--- src/rtl/ddr_pkg.sv ---
// Shared definitions for the DDR4 command sequencer: pin encodings, FSM states,
// open-row table entry and the latched burst request.
package ddr_pkg;

  // {cs_n, act_n, RAS_n_A16, CAS_n_A15, WE_n_A14}
  localparam logic [4:0] CMD_ACT = 5'b00000;
  localparam logic [4:0] CMD_WR  = 5'b01100;
  localparam logic [4:0] CMD_RD  = 5'b01101;
  localparam logic [4:0] CMD_PRE = 5'b01010;
  localparam logic [4:0] CMD_REF = 5'b01001;
  localparam logic [4:0] CMD_DES = 5'b10111;

  typedef enum logic [3:0] {
    S_IDLE,
    S_PRE,
    S_WAIT_RP,
    S_ACT,
    S_WAIT_RCD,
    S_CAS,
    S_WAIT_CCD,
    S_PREA,
    S_WAIT_RPA,
    S_REF,
    S_WAIT_RFC
  } seq_state_e;

  typedef enum logic [1:0] {
    LK_EMPTY    = 2'd0,
    LK_HIT      = 2'd1,
    LK_CONFLICT = 2'd2
  } lookup_e;

  typedef struct packed {
    logic        valid;
    logic [13:0] row;
  } row_entry_t;

  typedef struct packed {
    logic        wr;
    logic        bl8;
    logic [1:0]  bg;
    logic [1:0]  ba;
    logic [13:0] row;
    logic [9:0]  col;
  } burst_req_t;

endpackage

--- src/rtl/bank_row_table.sv ---
// Open-row table: one {valid, row} entry per bank, indexed by {bg, ba}.
// Combinational lookup classifies a request as hit, empty or conflict.
module bank_row_table
  import ddr_pkg::*;
(
  input  logic        clk_i,
  input  logic        rst_ni,
  input  logic [3:0]  lk_idx_i,
  input  logic [13:0] lk_row_i,
  output logic [1:0]  lk_res_o,
  output logic        any_open_o,
  input  logic        set_i,
  input  logic [3:0]  set_idx_i,
  input  logic [13:0] set_row_i,
  input  logic        clr_i,
  input  logic [3:0]  clr_idx_i,
  input  logic        clr_all_i
);

  row_entry_t tbl_q [16];
  row_entry_t tbl_d [16];

  always_comb begin
    tbl_d = tbl_q;
    if (clr_all_i) begin
      for (int i = 0; i < 16; i++) tbl_d[i].valid = 1'b0;
    end else begin
      if (clr_i) tbl_d[clr_idx_i].valid = 1'b0;
      if (set_i) tbl_d[set_idx_i] = '{valid: 1'b1, row: set_row_i};
    end
  end

  always_ff @(posedge clk_i or negedge rst_ni) begin
    if (!rst_ni) begin
      for (int i = 0; i < 16; i++) tbl_q[i] <= '0;
    end else begin
      tbl_q <= tbl_d;
    end
  end

  always_comb begin
    lk_res_o = LK_EMPTY;
    if (tbl_q[lk_idx_i].valid) begin
      lk_res_o = (tbl_q[lk_idx_i].row == lk_row_i) ? LK_HIT : LK_CONFLICT;
    end
  end

  always_comb begin
    any_open_o = 1'b0;
    for (int i = 0; i < 16; i++) any_open_o = any_open_o | tbl_q[i].valid;
  end

endmodule

--- src/rtl/ddr_cmd_sequencer.sv ---
// DDR4 command sequencer: turns single burst / refresh requests into spaced
// PRE/ACT/RD/WR/REF commands, skipping ACT on open-row hits.
module ddr_cmd_sequencer
  import ddr_pkg::*;
#(
  parameter int T_RCD = 4,
  parameter int T_RP  = 4,
  parameter int T_CCD = 4,
  parameter int T_RFC = 8
) (
  input  logic        CK_t,
  input  logic        reset_n,
  input  logic        req_valid,
  output logic        req_ready,
  input  logic        req_wr,
  input  logic        req_bl8,
  input  logic [1:0]  req_bg,
  input  logic [1:0]  req_ba,
  input  logic [13:0] req_row,
  input  logic [9:0]  req_col,
  input  logic        ref_req,
  output logic        ref_ack,
  output logic        cs_n,
  output logic        act_n,
  output logic        RAS_n_A16,
  output logic        CAS_n_A15,
  output logic        WE_n_A14,
  output logic [1:0]  bg_addr,
  output logic [1:0]  ba_addr,
  output logic        A13,
  output logic        A12_BC_n,
  output logic        A11,
  output logic        A10_AP,
  output logic [9:0]  A9_A0,
  output logic        no_act_rdy,
  output logic        cas_issued
);

  localparam int T_MAX_0 = (T_RCD > T_RP) ? T_RCD : T_RP;
  localparam int T_MAX_1 = (T_CCD > T_RFC) ? T_CCD : T_RFC;
  localparam int T_MAX   = (T_MAX_0 > T_MAX_1) ? T_MAX_0 : T_MAX_1;
  localparam int CNT_W   = $clog2(T_MAX) + 1;

  localparam logic [CNT_W-1:0] CNT_ONE = CNT_W'(1);
  localparam logic [CNT_W-1:0] LD_RCD  = CNT_W'(T_RCD - 1);
  localparam logic [CNT_W-1:0] LD_RP   = CNT_W'(T_RP - 1);
  localparam logic [CNT_W-1:0] LD_CCD  = CNT_W'(T_CCD - 1);
  localparam logic [CNT_W-1:0] LD_RFC  = CNT_W'(T_RFC - 1);

  seq_state_e       state_q, state_d;
  logic [CNT_W-1:0] cnt_q, cnt_d;
  burst_req_t       req_q, req_d;
  logic             hit_q, hit_d;

  logic [4:0]  cmd_q, cmd_d;
  logic [1:0]  bg_q, bg_d, ba_q, ba_d;
  logic [13:0] addr_q, addr_d;
  logic        nar_q, nar_d, cas_q, cas_d, ack_q, ack_d;

  logic [1:0]  lk_res;
  logic        any_open;

  bank_row_table u_rows (
    .clk_i      (CK_t),
    .rst_ni     (reset_n),
    .lk_idx_i   ({req_bg, req_ba}),
    .lk_row_i   (req_row),
    .lk_res_o   (lk_res),
    .any_open_o (any_open),
    .set_i      (state_q == S_ACT),
    .set_idx_i  ({req_q.bg, req_q.ba}),
    .set_row_i  (req_q.row),
    .clr_i      (state_q == S_PRE),
    .clr_idx_i  ({req_q.bg, req_q.ba}),
    .clr_all_i  (state_q == S_PREA)
  );

  assign req_ready = reset_n & (state_q == S_IDLE) & ~ref_req;

  always_ff @(posedge CK_t or negedge reset_n) begin
    if (!reset_n) begin
      state_q <= S_IDLE;
      cnt_q   <= '0;
      hit_q   <= 1'b0;
      cmd_q   <= CMD_DES;
      bg_q    <= '0;
      ba_q    <= '0;
      addr_q  <= '0;
      nar_q   <= 1'b0;
      cas_q   <= 1'b0;
      ack_q   <= 1'b0;
    end else begin
      state_q <= state_d;
      cnt_q   <= cnt_d;
      hit_q   <= hit_d;
      cmd_q   <= cmd_d;
      bg_q    <= bg_d;
      ba_q    <= ba_d;
      addr_q  <= addr_d;
      nar_q   <= nar_d;
      cas_q   <= cas_d;
      ack_q   <= ack_d;
    end
  end

  // Request payload is pure data and is only consumed after being latched.
  always_ff @(posedge CK_t) begin
    req_q <= req_d;
  end

  always_comb begin
    state_d = state_q;
    cnt_d   = cnt_q;
    req_d   = req_q;
    hit_d   = hit_q;
    case (state_q)
      S_IDLE: begin
        if (ref_req) begin
          state_d = any_open ? S_PREA : S_REF;
        end else if (req_valid) begin
          req_d = '{wr: req_wr, bl8: req_bl8, bg: req_bg, ba: req_ba,
                    row: req_row, col: req_col};
          hit_d = (lookup_e'(lk_res) == LK_HIT);
          case (lookup_e'(lk_res))
            LK_HIT:   state_d = S_CAS;
            LK_EMPTY: state_d = S_ACT;
            default:  state_d = S_PRE;
          endcase
        end
      end
      S_PRE: begin
        if (T_RP > 1) begin
          state_d = S_WAIT_RP;
          cnt_d   = LD_RP;
        end else state_d = S_ACT;
      end
      S_WAIT_RP: begin
        cnt_d = cnt_q - CNT_ONE;
        if (cnt_q == CNT_ONE) state_d = S_ACT;
      end
      S_ACT: begin
        if (T_RCD > 1) begin
          state_d = S_WAIT_RCD;
          cnt_d   = LD_RCD;
        end else state_d = S_CAS;
      end
      S_WAIT_RCD: begin
        cnt_d = cnt_q - CNT_ONE;
        if (cnt_q == CNT_ONE) state_d = S_CAS;
      end
      S_CAS: begin
        if (T_CCD > 1) begin
          state_d = S_WAIT_CCD;
          cnt_d   = LD_CCD;
        end else state_d = S_IDLE;
      end
      S_WAIT_CCD: begin
        cnt_d = cnt_q - CNT_ONE;
        if (cnt_q == CNT_ONE) state_d = S_IDLE;
      end
      S_PREA: begin
        if (T_RP > 1) begin
          state_d = S_WAIT_RPA;
          cnt_d   = LD_RP;
        end else state_d = S_REF;
      end
      S_WAIT_RPA: begin
        cnt_d = cnt_q - CNT_ONE;
        if (cnt_q == CNT_ONE) state_d = S_REF;
      end
      S_REF: begin
        state_d = S_WAIT_RFC;
        cnt_d   = LD_RFC;
      end
      // One cycle longer than the other waits: ref_ack occupies the last
      // cycle so the controller can drop ref_req before IDLE samples it.
      S_WAIT_RFC: begin
        if (cnt_q == '0) state_d = S_IDLE;
        else cnt_d = cnt_q - CNT_ONE;
      end
      default: state_d = S_IDLE;
    endcase
  end

  // Pins are registered from the next state so each command lands the cycle
  // after the state decision, and lasts exactly one cycle.
  always_comb begin
    cmd_d  = CMD_DES;
    bg_d   = '0;
    ba_d   = '0;
    addr_d = '0;
    nar_d  = 1'b0;
    cas_d  = 1'b0;
    ack_d  = 1'b0;
    case (state_d)
      S_ACT: begin
        cmd_d  = CMD_ACT;
        bg_d   = req_d.bg;
        ba_d   = req_d.ba;
        addr_d = req_d.row;
      end
      S_CAS: begin
        cmd_d  = req_d.wr ? CMD_WR : CMD_RD;
        bg_d   = req_d.bg;
        ba_d   = req_d.ba;
        addr_d = {1'b0, req_d.bl8, 1'b0, 1'b0, req_d.col};
        nar_d  = hit_d;
        cas_d  = 1'b1;
      end
      S_PRE: begin
        cmd_d = CMD_PRE;
        bg_d  = req_d.bg;
        ba_d  = req_d.ba;
      end
      S_PREA: begin
        cmd_d  = CMD_PRE;
        addr_d = 14'h0400;
      end
      S_REF:      cmd_d = CMD_REF;
      S_WAIT_RFC: ack_d = (cnt_d == '0);
      default: ;
    endcase
  end

  assign {cs_n, act_n, RAS_n_A16, CAS_n_A15, WE_n_A14} = cmd_q;
  assign bg_addr    = bg_q;
  assign ba_addr    = ba_q;
  assign {A13, A12_BC_n, A11, A10_AP, A9_A0} = addr_q;
  assign no_act_rdy = nar_q;
  assign cas_issued = cas_q;
  assign ref_ack    = ack_q;

endmodule

--- config.mk ---
export PLATFORM = asap7
export DESIGN_NAME = ddr_cmd_sequencer
export DESIGN_NICKNAME = d
export VERILOG_FILES = /design/src/rtl/ddr_pkg.sv /design/src/rtl/bank_row_table.sv /design/src/rtl/ddr_cmd_sequencer.sv
export SDC_FILE = /design/constraint.sdc
export NUM_CORES = 1
export LEC_CHECK = 0
export BUFFER_PORTS_ARGS = -buffer_cell BUFx2_ASAP7_75t_R
export CAP_MARGIN = 15
export CORE_MARGIN = 1
export CORE_UTILIZATION = 47
export CORNER = TC
export CTS_BUF_LIST = BUFx16f_ASAP7_75t_R
export DETAILED_ROUTE_END_ITERATION = 6
export GPL_TIMING_DRIVEN = 0
export PLACE_DENSITY = 0.71
export SETUP_SLACK_MARGIN = 30.0
export SLEW_MARGIN = 10
export SYNTH_ARGS = -nofsm -noshare
export SYNTH_HDL_FRONTEND = slang
export SYNTH_SLANG_ARGS = --single-unit
--- constraint.sdc ---
# times in ps, capacitances in fF
create_clock -name CK_t -period 600 [get_ports CK_t]
set_input_delay 90 -clock CK_t [delete_from_list [all_inputs] [get_ports CK_t]]
set_output_delay 90 -clock CK_t [all_outputs]
set_load 1 [all_outputs]
* Yosys cells after proc, flatten, opt, wreduce, memory -nomap -nowiden *
Index checks and enable logic that the tools add are counted.

storage, ports and cells
  register bits = 305
  input bits = 34
  output and inout port bits = 27

cells by class
  add/subtract/negate cells = 1
  order comparisons = 3
  equal/unequal tests = 19
  mux-type cells = 56
  bitwise operators = 20
  reductions and logical operators = 9

operator list
  kind                                                      number
  2-to-1 mux 240 bit                                        3
  bitwise mux 240 bit                                       2
  demux 15 bit (select 4 bit)                               2
  2-to-1 mux 30 bit                                         3
  binary-select mux 15 bit (select 4 bit)                   1
  2-to-1 mux 15 bit                                         4
  case mux 4 bit (11 select lines)                          1
  case mux 14 bit (3 select lines)                          1
  2-to-1 mux 4 bit                                          9
  == test 4 x 3 -> 1 bit, second input constant             6
  2-to-1 mux 1 bit                                          23
  == test 4 bit, second input constant                      5
  case mux 5 bit (4 select lines)                           1
  case mux 4 bit (4 select lines)                           1
  bitwise OR 1 bit                                          15
  == test 14 bit                                            1
  == test 4 x 1 -> 1 bit, second input constant             3
  == test 4 x 2 -> 1 bit, second input constant             3
  logical NOT 4 bit                                         3
  greater-or-equal comparator 5 bit, second input constant  2
  NOT 4 -> 5 bit                                            2
  2-to-1 mux 2 bit                                          4
  OR reduction 4 bit                                        2
  case mux 3 bit (2 select lines)                           1
  9 further kinds                                           10

* Depth between registers and ports, before layout *
Gate-level depths: netlist of run 1.

  word-level depth = 21
  gate-level depth with buffers = 15
  mapped depth without buffers = 10

* By module *
A second synthesis of run 1 with hierarchy kept.

second synthesis, totals
  cells, all modules = 1,774
  area, all modules = 244.667 µm²

by module, submodules not included
  module             times used  cells an instance  area an instance (µm²)
  bank_row_table     1           1,469              201.641
  ddr_cmd_sequencer  1           305                43.026

* Least setup slack after synthesis of run 1 *
OpenSTA, ideal clock, no wires.

  path type = input-to-reg
  from = input port req_ba[1]
  to = register addr_q[12]
  library setup time = 20.9 ps
  arrival = 455.0 ps
  path slack = 124.2 ps
  stages on the path = 13
  buffers on the path = 4
  cells stage by stage = BUFx3 -> BUFx3 -> BUFx2 -> OA211x2 -> OA33x2 -> NAND2x1 -> XNOR2x2 -> OR5x1 -> OR4x1 -> AND2x4 -> INVx3 -> BUFx12f -> AO32x2

on the way
  word-level cells in the longest chain between the ends = 14
  elaborated cells between the ends (all ways) = 17
  those cells by class = eq/ne: 5; mux: 10; bitwise: 1; reduce/logical: 1

ends and longest elaborated chain
  what                                                              RTL line                                    text
  start, declared                                                   ddr_cmd_sequencer.sv:18                     input logic [1:0] req_ba,
  NOT 4 -> 5 bit (not written as such) (*)                          bank_row_table.sv:43, bank_row_table.sv:44
  binary-select mux 15 bit (select 4 bit) (*)                       bank_row_table.sv:43, bank_row_table.sv:44
  2-to-1 mux 15 bit (not written as such) (*) (2 in a row)          bank_row_table.sv:44                        lk_res_o = (tbl_q[lk_idx_i].row == lk_row_i) ? LK_HIT : LK_CONFLICT;
  == test 14 bit                                                    bank_row_table.sv:44
  2-to-1 mux 2 bit                                                  bank_row_table.sv:44
  2-to-1 mux 2 bit (*)                                              bank_row_table.sv:43                        if (tbl_q[lk_idx_i].valid) begin
  == test 2 x 1 -> 1 bit or logical NOT 2 bit (tied branches)       ddr_cmd_sequencer.sv:124                    case (lookup_e'(lk_res))
  case mux 3 bit (2 select lines) (*)                               ddr_cmd_sequencer.sv:124
  2-to-1 mux 4 bit (*)                                              ddr_cmd_sequencer.sv:120                    end else if (req_valid) begin
  2-to-1 mux 4 bit (*)                                              ddr_cmd_sequencer.sv:118                    if (ref_req) begin
  case mux 4 bit (11 select lines) (*)                              ddr_cmd_sequencer.sv:116                    case (state_q)
  named net state_d[2]                                              ddr_cmd_sequencer.sv:50                     seq_state_e state_q, state_d;
  == test 4 x 3 -> 1 bit or == test 4 x 2 -> 1 bit (tied branches)  ddr_cmd_sequencer.sv:195                    case (state_d)
  case mux 14 bit (3 select lines) (*)                              ddr_cmd_sequencer.sv:195
  named net addr_d[12]                                              ddr_cmd_sequencer.sv:57                     logic [13:0] addr_q, addr_d;
  end signal, assigned                                              ddr_cmd_sequencer.sv:99                     addr_q <= addr_d;
  end, declared                                                     ddr_cmd_sequencer.sv:57

The timed path passes the listed nets; every way through them passes the cells marked *. The select of a mux whose other input is x is not followed.
A chain may end at the register's enable or synchronous reset.

* Final worst setup path of run 1 *
  from = input port req_bg[0]
  to = register addr_q[4]

on the way
  word-level cells in the longest chain between the ends = 14
  elaborated cells between the ends (all ways) = 17
  those cells by class = eq/ne: 5; mux: 10; bitwise: 1; reduce/logical: 1

ends and longest elaborated chain
  what                                                              RTL line                                    text
  start, declared                                                   ddr_cmd_sequencer.sv:17                     input logic [1:0] req_bg,
  NOT 4 -> 5 bit (not written as such) (*)                          bank_row_table.sv:43, bank_row_table.sv:44
  binary-select mux 15 bit (select 4 bit) (*)                       bank_row_table.sv:43, bank_row_table.sv:44
  2-to-1 mux 15 bit (not written as such) (*) (2 in a row)          bank_row_table.sv:44
  == test 14 bit                                                    bank_row_table.sv:44
  2-to-1 mux 2 bit                                                  bank_row_table.sv:44
  2-to-1 mux 2 bit (*)                                              bank_row_table.sv:43
  == test 2 x 1 -> 1 bit or logical NOT 2 bit (tied branches)       ddr_cmd_sequencer.sv:124
  case mux 3 bit (2 select lines) (*)                               ddr_cmd_sequencer.sv:124
  2-to-1 mux 4 bit (*)                                              ddr_cmd_sequencer.sv:120
  2-to-1 mux 4 bit (*)                                              ddr_cmd_sequencer.sv:118
  case mux 4 bit (11 select lines) (*)                              ddr_cmd_sequencer.sv:116
  named net state_d[2]                                              ddr_cmd_sequencer.sv:50
  == test 4 x 3 -> 1 bit or == test 4 x 2 -> 1 bit (tied branches)  ddr_cmd_sequencer.sv:195
  case mux 14 bit (3 select lines) (*)                              ddr_cmd_sequencer.sv:195
  named net addr_d[4]                                               ddr_cmd_sequencer.sv:57

Marks and branches as above.

==> results of run 1 <==
-- kinds of logic (layout without fill, tap and decap cells) --
logic type	Yosys count	in the layout	synth area share (%)
compound gates	487	487	23.3
simple gates	584	584	21.7
flops	305	305	46.8
xor+xnor	8	8	0.531
other cells	1	275	0.0181
buf+inv	290	380	7.71
-- how the worst min path moves through the flow --
stage | startpoint | endpoint | slack (ps)
finish | reset_n | addr_q[11] | 15
global route | reset_n | u_rows.tbl_q[53] | 15
CTS | reset_n | addr_q[11] | 13
detailed placement | hit_q | hit_q | 56
global placement | hit_q | hit_q | 55
floorplan | hit_q | hit_q | 53
-- cell type report --
class	count	area share (%)
clock inverter	13	0.291
inverter	128	2.11
tap	166	1.79
clock buffer	19	2.25
tie	275	4.44
multi-input combinational	1079	40.6
sequential	305	41.7
buffer	162	4.77
timing repair buffer	58	2.00
-- synth_stat cells (all sizes together) --
cell / n / area share (%)
DFFASRHQN: 275 / 43
AOI21: 248 / 12
AND3: 243 / 8.8
NAND2: 188 / 6.8
BUF: 162 / 5.3
INV: 128 / 2.4
OA211: 76 / 3.7
AO21: 49 / 1.8
AND2: 47 / 1.7
OA21: 40 / 1.7
DFFHQN: 30 / 3.6
OR3: 28 / 1.0
AND4: 19 / 0.80
NOR2: 19 / 0.69
OAI21: 19 / 0.92
AO33: 16 / 0.97
AO32: 15 / 0.78
OR2: 15 / 0.54
OR5: 8 / 0.39
OR4: 7 / 0.30
AO22: 6 / 0.33
AOI211: 5 / 0.36
XNOR2: 5 / 0.33
AO221: 4 / 0.24
NOR3: 4 / 0.27
AND5: 3 / 0.14
NAND3: 3 / 0.20
OA33: 3 / 0.18
XOR2: 3 / 0.20
AO211: 2 / 0.19
AOI22: 2 / 0.12
OA22: 1 / 0.060
OAI22: 1 / 0.060
TIEHI: 1 / 0.018
-- metrics by stage --
step	std cells	hold WS, ps	setup slack, ps
3_3_place_gp	2170	55.0	-244
5_1_grt	2205	15.3	108
4_1_cts	2205	13.4	122
3_5_place_dp	2173	56.2	46.2
2_1_floorplan	1949	52.6	124
6_report	2205	15.3	114
-- sequential cells by signal (all words and copies together), names as in the netlist --
signal / flops
no_act_rdy: 1
req_q: 30
cmd_q: 5
bg_addr: 2
u_rows.tbl_q: 240
ref_ack: 1
hit_q: 1
cas_issued: 1
addr_q: 14
ba_addr: 2
state_q: 4
cnt_q: 4
-- power by group --
part	switching, µW	internal, µW
logic	527	377
registers	154	756
clock network	217	225
total	897	1360
-- layer usage --
layer / part of all wire [%] / global-route usage (%)
M4: 16 / 3.84
M5: 1.9 / 1.69
M7: 0 / 0
M2: 33 / 31.6
M3: 49 / 27.3
M6: 0 / 0
-- worst reg2reg max path: cells and delay by family, from the launching register on --
family	cells	stage delay (ps)
DFF	1	54
AOI/OAI and AO/OA	2	62
buffers and inverters	4	94
and+or+nand+nor	6	249
==> summary.md, run 1 <==
| Metric | Value |
|---|---|
| Status | `finished, final reports clean` |
| Max_slew headroom | `53.9%` |
| Worst-Skew Late Latency | `74 ps` |
| TritonRoute pass-1 iters | `4` |
| Drt total wl | `6820 µm` |
| WL/cell | `3.09 µm` |
| Leak | `0.195 µW` |
| Clock Skews | `8.37 ps` |
| Hold buffer count at CTS | `0` |
| Die area | `609 µm²` |
| Most frequent cells in the layout | `DFFASRHQNx1, TIEHIx1, AOI21x1, AND3x1, BUFx2` |
| Resized Gates After CTS | `0` |
| Worst Hold Class | `primary input to async pin` |
| Share of layout cells above drive strength 1 | `23.0%` |
| CP delay by family, top | `simple AND/OR/NAND/NOR gates` |
| Global-route wire length before repair | `9850 µm` |
| Max-cap check violation count | `0` |
| Placed inst area | `approximately 260 µm²` |
| Minimum clock period | `486 ps` |
| Vias per inst | `8.38` |
| Routability cong. | `0.623` |
| Die height | `24.7 µm` |
| Syn Std Cell Area | `between 200 and 250 µm²` |
| Setup crit start kind | `primary input` |
| Synth Register Bits | `305` |
| GRT Resource Usage Total | `13.2%` |
| Fin area | `271 µm²` |
| Final net count | `2061` |
| Setup bufs post-CTS | `0` |
| Power Density | `8330 nW/µm²` |
| Setup crit end kind | `register` |
| Register area | `113 µm²` |
| Drt initial violations | `612` |
| Slowest stage cell, crit path | `OR4x1` |
| Total power | `2260 µW` |
| Final Hold Viols | `0` |
| CTS Buffer Depth | `3` |
| Cell count after synthesis | `1675` |
| Core area | `about 510 µm²` |
| FILL cells | `2575` |
| Root Buffer | `BUFx16f` |
| Wl on M2 | `between 2000 and 2500 µm` |
| Die X | `around 25 µm` |
| Crit path required time | `650 ps` |
| Crit path DAT | `approximately 540 ps` |
| Fmax achieved | `between 2000 and 2500 MHz` |
| CTS Buf Count | `18` |
| Boundary Pins | `61` |
| CP Launch Point | `req_bg[0]` |
| N_diodes | `0` |
| Synth cell types | `43` |
| Max FO, Critical Path | `10` |
| RSZ-0062 raised after global routing | `false` |
| Final Core Density | `53.4%` |
| PortBufs | `55` |
| M3 Routed Length | `3360 µm` |
| Final Max Tran Viols | `0` |
| Least-Margin Pin Slew | `147 ps` |
| Crit-path cells | `BUFx2 -> BUFx3 -> AND2x2 -> BUFx3 -> AO33x2 -> OA211x2 -> OR5x1 -> OR5x1 -> OR4x1 -> AND2x4 -> INVx3 -> BUFx12f -> AO32x2` |
| Worst r2r src | `state_q[0]` |
| Multi-input logic area | `110 µm²` |
| Routed vias | `approximately 18000` |
| Routed Antenna Nets | `0` |
| Mapped Avg Cell Area | `roughly 0.14 µm²` |
| Largest net degree at the start of global routing | `96` |
| FF-to-FF setup slack | `122 ps` |
| Critical Path End | `addr_q[4]` |
| R2r endpoint | `addr_q[4]` |
| WP depth | `13` |
| Drt drc | `0` |
| H-tree levels | `1` |
| Buffer and inverter count on the worst path | `5` |
| Sequential share of the synthesized area | `46.8%` |
| Final Cycle Share | `81.0%` |
| R2R cell count | `12` |
| Largest stage delay, worst path | `around 60 ps` |
| Clk pin slew, worst setup/hold paths | `15 ps` |
| Worst vdd ir | `0.00278 V` |
| # rows | `83` |
| Routed wl M4 | `1080 µm` |
| Overflow after GRT | `0` |
| Vias in the first global route | `15600` |
| Post-DP HPWL | `5060 µm` |
| Clock Sinks | `305` |
| Area Growth Syn to Fin | `12.1%` |
| CTS tree | `built` |
| Yosys warns | `1` |
| # setup viols final | `0` |
| TNS Setup | `0 ps` |
| Kind of critical path | `primary input to register` |
| Initial core utilization | `47.7%` |
(Power assumes the default switching activity.)
==> run 2: changes to the inputs <==
Clock period 600 ps to 450 ps, I/O delays scaled along.
==> run 2 against run 1 <==
Against the previous run:
- non-clock buffer count increased by 8
- worst setup slack got worse by 100 ps
- via count grew 0.43%
- design area rose by 1.2%
==> summary.md, run 2 (synthesized netlist as in run 1, its figures left out) <==
| Metric | Value |
|---|---|
| Status | `finished, final reports clean` |
| Power Density | `11200 nW/µm²` |
| Die height | `24.7 µm` |
| Crit path DAT | `492 ps` |
| Worst Hold Class | `primary input to async pin` |
| FF-to-FF setup slack | `10 ps` |
| Drt total wl | `~6900 µm` |
| Kind of critical path | `primary input to register` |
| Least-Margin Pin Slew | `approximately 170 ps` |
| N_diodes | `0` |
| H-tree levels | `1` |
| Routed Antenna Nets | `0` |
| GRT Resource Usage Total | `a little over an eighth` |
| CTS Buffer Depth | `3` |
| Largest net degree at the start of global routing | `79` |
| Share of layout cells above drive strength 1 | `a little under a quarter` |
| Number of flip-flops in the largest register | `240` |
| Fin Hold WS | `approximately 1.6 ps` |
| Minimum clock period | `441 ps` |
| Routed vias | `18600` |
| Vias per inst | `roughly 8.4` |
| Worst r2r src | `u_rows.tbl_q[125]` |
| Final Cycle Share | `98.0%` |
| Placed instance count | `~2200` |
| Max_slew headroom | `46.3%` |
| Routability cong. | `0.614` |
| Post-DP HPWL | `5090 µm` |
| Final Max Tran Viols | `0` |
| Final Hold Viols | `0` |
| Boundary Pins | `61` |
| Register area | `113 µm²` |
| Biggest regs | `u_rows.tbl_q x240, req_q x30, addr_q x14` |
| FILL cells | `2550` |
| Worst setup margin | `9.10 ps` |
| Drt drc | `0` |
| Wl on M2 | `2210 µm` |
| Die area | `roughly 610 µm²` |
| Routed wl M4 | `around 1100 µm` |
| Worst vdd ir | `~0.0046 V` |
| Leak | `about 0.2 µW` |
| M3 Routed Length | `3390 µm` |
| Critical Path End | `addr_q[7]` |
| Core area | `507 µm²` |
| Setup crit end kind | `register` |
| Pre-CTS setup slack | `-72.9 ps` |
| Most frequent cells in the layout | `DFFASRHQNx1, TIEHIx1, AOI21x1, AND3x1, NAND2x1` |
| Max-cap check violation count | `0` |
| Final net count | `2069` |
| Die X | `24.7 µm` |
| CP Launch Point | `req_bg[0]` |
| R2R cell count | `11` |
| Clock Skews | `7.48 ps` |
| PortBufs | `55` |
| Overflow after GRT | `0` |
| RSZ-0062 raised after global routing | `true` |
| CTS tree | `built` |
| Clk pin slew, worst setup/hold paths | `16 ps` |
| CTS Buf Count | `18` |
| Drt initial violations | `601` |
| # rows | `83` |
| WL/cell | `3.11 µm` |
| Placed inst area | `265 µm²` |
| R2r endpoint | `addr_q[7]` |
| Multi-input logic area | `between 100 and 150 µm²` |
| TritonRoute pass-1 iters | `5` |
| Root Buffer | `BUFx16f` |
| Global-route wire length before repair | `roughly 10000 µm` |
| Crit path required time | `501 ps` |
| Vias in the first global route | `around 16000` |
| Fin area | `approximately 270 µm²` |
| Largest reg by FF count | `u_rows.tbl_q` |
| Fmax achieved | `between 2000 and 2500 MHz` |
| Fin cells | `~2200` |
| Clock Sinks | `305` |
| Initial core utilization | `between 40% and 50%` |
| # setup viols final | `0` |
| Setup crit start kind | `primary input` |
| Final Core Density | `54.0%` |
| Max FO, Critical Path | `10` |
| Worst-Skew Late Latency | `75 ps` |
| Area Growth Syn to Fin | `13.4%` |
## run 2: where the power goes
group	internal [µW]	switching (µW)
Clock	329	295
Sequential	1010	204
Combinational	526	717
Total	1860	1220
## run 2: how the worst min path moves through the flow
| stage | to | slack, ps | cells after the start |
|---|---|---|---|
| floorplan | cmd_q[0] | 41 | 0 |
| global placement | hit_q | 54 | 1 |
| detailed placement | hit_q | 54 | 1 |
| CTS | u_rows.tbl_q[53] | 1 | 1 |
| global route | u_rows.tbl_q[51] | 1 | 1 |
| finish | u_rows.tbl_q[53] | 2 | 1 |
## run 2: metrics by stage
stage	power, µW	TNS [ps]
after global routing	3160	0
after global placement	2400	-33965
after floorplan	2160	0
final	3080	0
after detailed placement	2420	-1278
after CTS	3060	0
## run 2: cell type report
cell class              count  area share (%)
plain buffers             162            5.24
clock buffers              21            2.46
clock inverters            11           0.271
inverters                 128            2.10
multi-input cells        1079            40.3
flip-flops and latches    305            41.2
well taps                 166            1.77
tie cells                 275            4.39
repair buffers             66            2.26
## run 2: what timing repair did
item | 4_1_cts | 5_1_grt
endpoints found under the setup margin | 22 | 19
gates resized for setup | 8 | 1
setup buffers | 7 | 1
hold buffers | 0 | 0
pin swaps | 8 | 2
## run 2: layer usage
layer	global-route usage, %	part of all wire [%]
M4	3.29	16
M3	27.7	49
M7	0	0
M5	2.37	2.8
M6	0	0.058
M2	31.7	32
## run 2: worst max-delay path: stages
cell and delay [ps]:
BUFx2 18, BUFx4f 25, BUFx3 34, OA211x2 42
OR3x1 42, AND4x1 25, OR4x1 38, OR5x1 48
OR4x2 57, AND2x4 29, INVx4 9, BUFx12f 17
AO32x2 28
==> run 3: changes to the inputs <==
Settings changed: CAP_MARGIN 15 to 0, CORE_UTILIZATION 47 to 40, PLACE_DENSITY 0.71 to 0.64.
==> run 3 against run 2 <==
Against the previous run:
- clock skew up 0.84 ps
- flip-flop and latch count is the same
- clock-buffer cell count fell by 1
- largest power group unchanged
- largest cell class unchanged
==> summary.md, run 3 (synthesized netlist as in run 1, its figures left out) <==
| Metric | Value |
|---|---|
| Worst vdd ir | `0.00360 V` |
| Logic pwr share | `40.4%` |
| Boundary Pins | `61` |
| Routed wl M4 | `997 µm` |
| # setup viols final | `0` |
| Crit-path cells | `BUFx4f -> INVx3 -> BUFx2 -> OA211x2 -> OA33x2 -> NAND2x1 -> XNOR2x2 -> OR5x1 -> OR4x2 -> AND2x4 -> INVx4 -> BUFx12f -> AO32x2` |
| Hold buffer count at CTS | `0` |
| Worst setup margin | `15.7 ps` |
| Biggest regs | `u_rows.tbl_q x240, req_q x30, addr_q x14` |
| CTS tree | `built` |
| Pre-CTS setup slack | `-69.8 ps` |
| R2R cell count | `11` |
| Wl on M2 | `~2500 µm` |
| Initial core utilization | `40.6%` |
| GRT Resource Usage Total | `between 10% and 20%` |
| Critical Path End | `addr_q[4]` |
| Area Growth Syn to Fin | `13.9%` |
| Final Cycle Share | `96.5%` |
| Crit path required time | `502 ps` |
| Status | `finished, final reports clean` |
| Drt initial violations | `roughly 510` |
| R2r endpoint | `addr_q[4]` |
| Crit path DAT | `486 ps` |
| Leak | `0.202 µW` |
| Die height | `26.6 µm` |
| Max FO, Critical Path | `10` |
| Worst-Skew Late Latency | `between 70 and 80 ps` |
| Switch Pwr | `1220 µW` |
| Register area | `113 µm²` |
| # rows | `90` |
| H-tree levels | `1` |
| FILL cells | `2975` |
| Largest reg by FF count | `u_rows.tbl_q` |
| TNS Setup | `0 ps` |
| Clk pwr share | `between 20 and 25%` |
| Routed vias | `between 15000 and 20000` |
| WL/cell | `3.18 µm` |
| Share of layout cells above drive strength 1 | `23.8%` |
| Final net count | `2073` |
| Root Buffer | `BUFx16f` |
| Die area | `between 700 and 800 µm²` |
| CP delay by family, top | `simple AND/OR/NAND/NOR gates` |
| Most frequent cells in the layout | `DFFASRHQNx1, TIEHIx1, AOI21x1, AND3x1, NAND2x1` |
| Slowest stage cell, crit path | `OR4x2` |
| Overflow after GRT | `0` |
| CTS Buffer Depth | `3` |
| PortBufs | `55` |
| Die X | `26.6 µm` |
| CP Launch Point | `req_ba[1]` |
| Routed Antenna Nets | `0` |
| Least-Margin Pin Slew | `~140 ps` |
| Cell-internal power | `1850 µW` |
| Setup crit end kind | `register` |
| Sequential share of power | `39.5%` |
| Number of flip-flops in the largest register | `between 200 and 250` |
| Kind of critical path | `primary input to register` |
| Max-cap check violation count | `0` |
| Max layer used | `M6` |
| N_diodes | `0` |
| Clock Skews | `8.32 ps` |
| Setup crit start kind | `primary input` |
| Final Max Tran Viols | `0` |
| Max_slew headroom | `56.6%` |
| Final Core Density | `46.2%` |
| Global-route wire length before repair | `10100 µm` |
| Clock Sinks | `305` |
| Total power | `a little over 3000 µW` |
| CTS Buf Count | `19` |
| M3 Routed Length | `3530 µm` |
| Multi-input logic area | `~110 µm²` |
| Post-DP HPWL | `about 5200 µm` |
| Fmax achieved | `2300 MHz` |
| Buffer and inverter count on the worst path | `5` |
| Largest net degree at the start of global routing | `86` |
| Vias per inst | `8.37` |
| Routability cong. | `about 0.62` |
| Vias in the first global route | `approximately 16000` |
| Clk pin slew, worst setup/hold paths | `16 ps` |
| WP depth | `13` |
| Core area | `596 µm²` |
| Drt total wl | `7090 µm` |
| Switching Share | `39.7%` |
| Minimum clock period | `434 ps` |
| Worst Hold Class | `primary input to async pin` |
| Worst r2r src | `u_rows.tbl_q[14]` |
| Power Density | `11200 nW/µm²` |
| TritonRoute pass-1 iters | `4` |
| FF-to-FF setup slack | `18 ps` |
| RSZ-0062 raised after global routing | `true` |
| Drt drc | `0` |
| Final Hold Viols | `0` |
| Largest stage delay, worst path | `~53 ps` |
| Fin Hold WS | `16.9 ps` |
-- run 3: worst min-delay path by stage --
stage	startpoint	endpoint	slack [ps]	cells after the start
final	reset_n	u_rows.tbl_q[137]	17	2
after global routing	req_bl8	req_q[28]	16	2
after CTS	req_col[9]	req_q[9]	14	2
after detailed placement	hit_q	hit_q	55	1
after global placement	hit_q	hit_q	54	1
after floorplan	reset_n	cmd_q[0]	41	0
-- run 3: final cells by class --
type / instances / share of cell area (%)
flip-flops and latches: 305 / 41.1
multi-input cells: 1079 / 40.1
plain buffers: 162 / 5.26
tie cells: 275 / 4.37
repair buffers: 69 / 2.47
clock buffers: 20 / 2.33
inverters: 128 / 2.09
well taps: 180 / 1.91
clock inverters: 12 / 0.403
-- run 3: per-stage QoR --
step | std cells | instance area (µm²)
floorplan | 1949 | 255
global placement | 2184 | 264
detailed placement | 2188 | 266
CTS | 2226 | 275
global route | 2230 | 275
finish | 2230 | 275
-- run 3: timing repair --
item | 4_1_cts | 5_1_grt
setup buffers | 6 | 4
endpoints found under the hold margin | 0 | 0
cloned | 0 | 0
setup endpoints to repair | 22 | 20
gates resized for setup | 9 | 6
pin swaps | 8 | 1
-- run 3: power by group through the flow --
stage          clock network, µW  logic (µW)  registers, µW
6_report                     620        1240           1210
5_1_grt                      642        1290           1220
4_1_cts                      620        1220           1210
3_5_place_dp                   0        1200           1230
3_3_place_gp                   0        1180           1230
2_1_floorplan                  0         960           1200
-- run 3: metal layers --
metal	up-vias	global-route usage, %
M3	1574	24.6
M2	10800	28.7
M6	0	0
M5	4	1.21
M4	91	2.90
M1	6234	-
M7	-	0
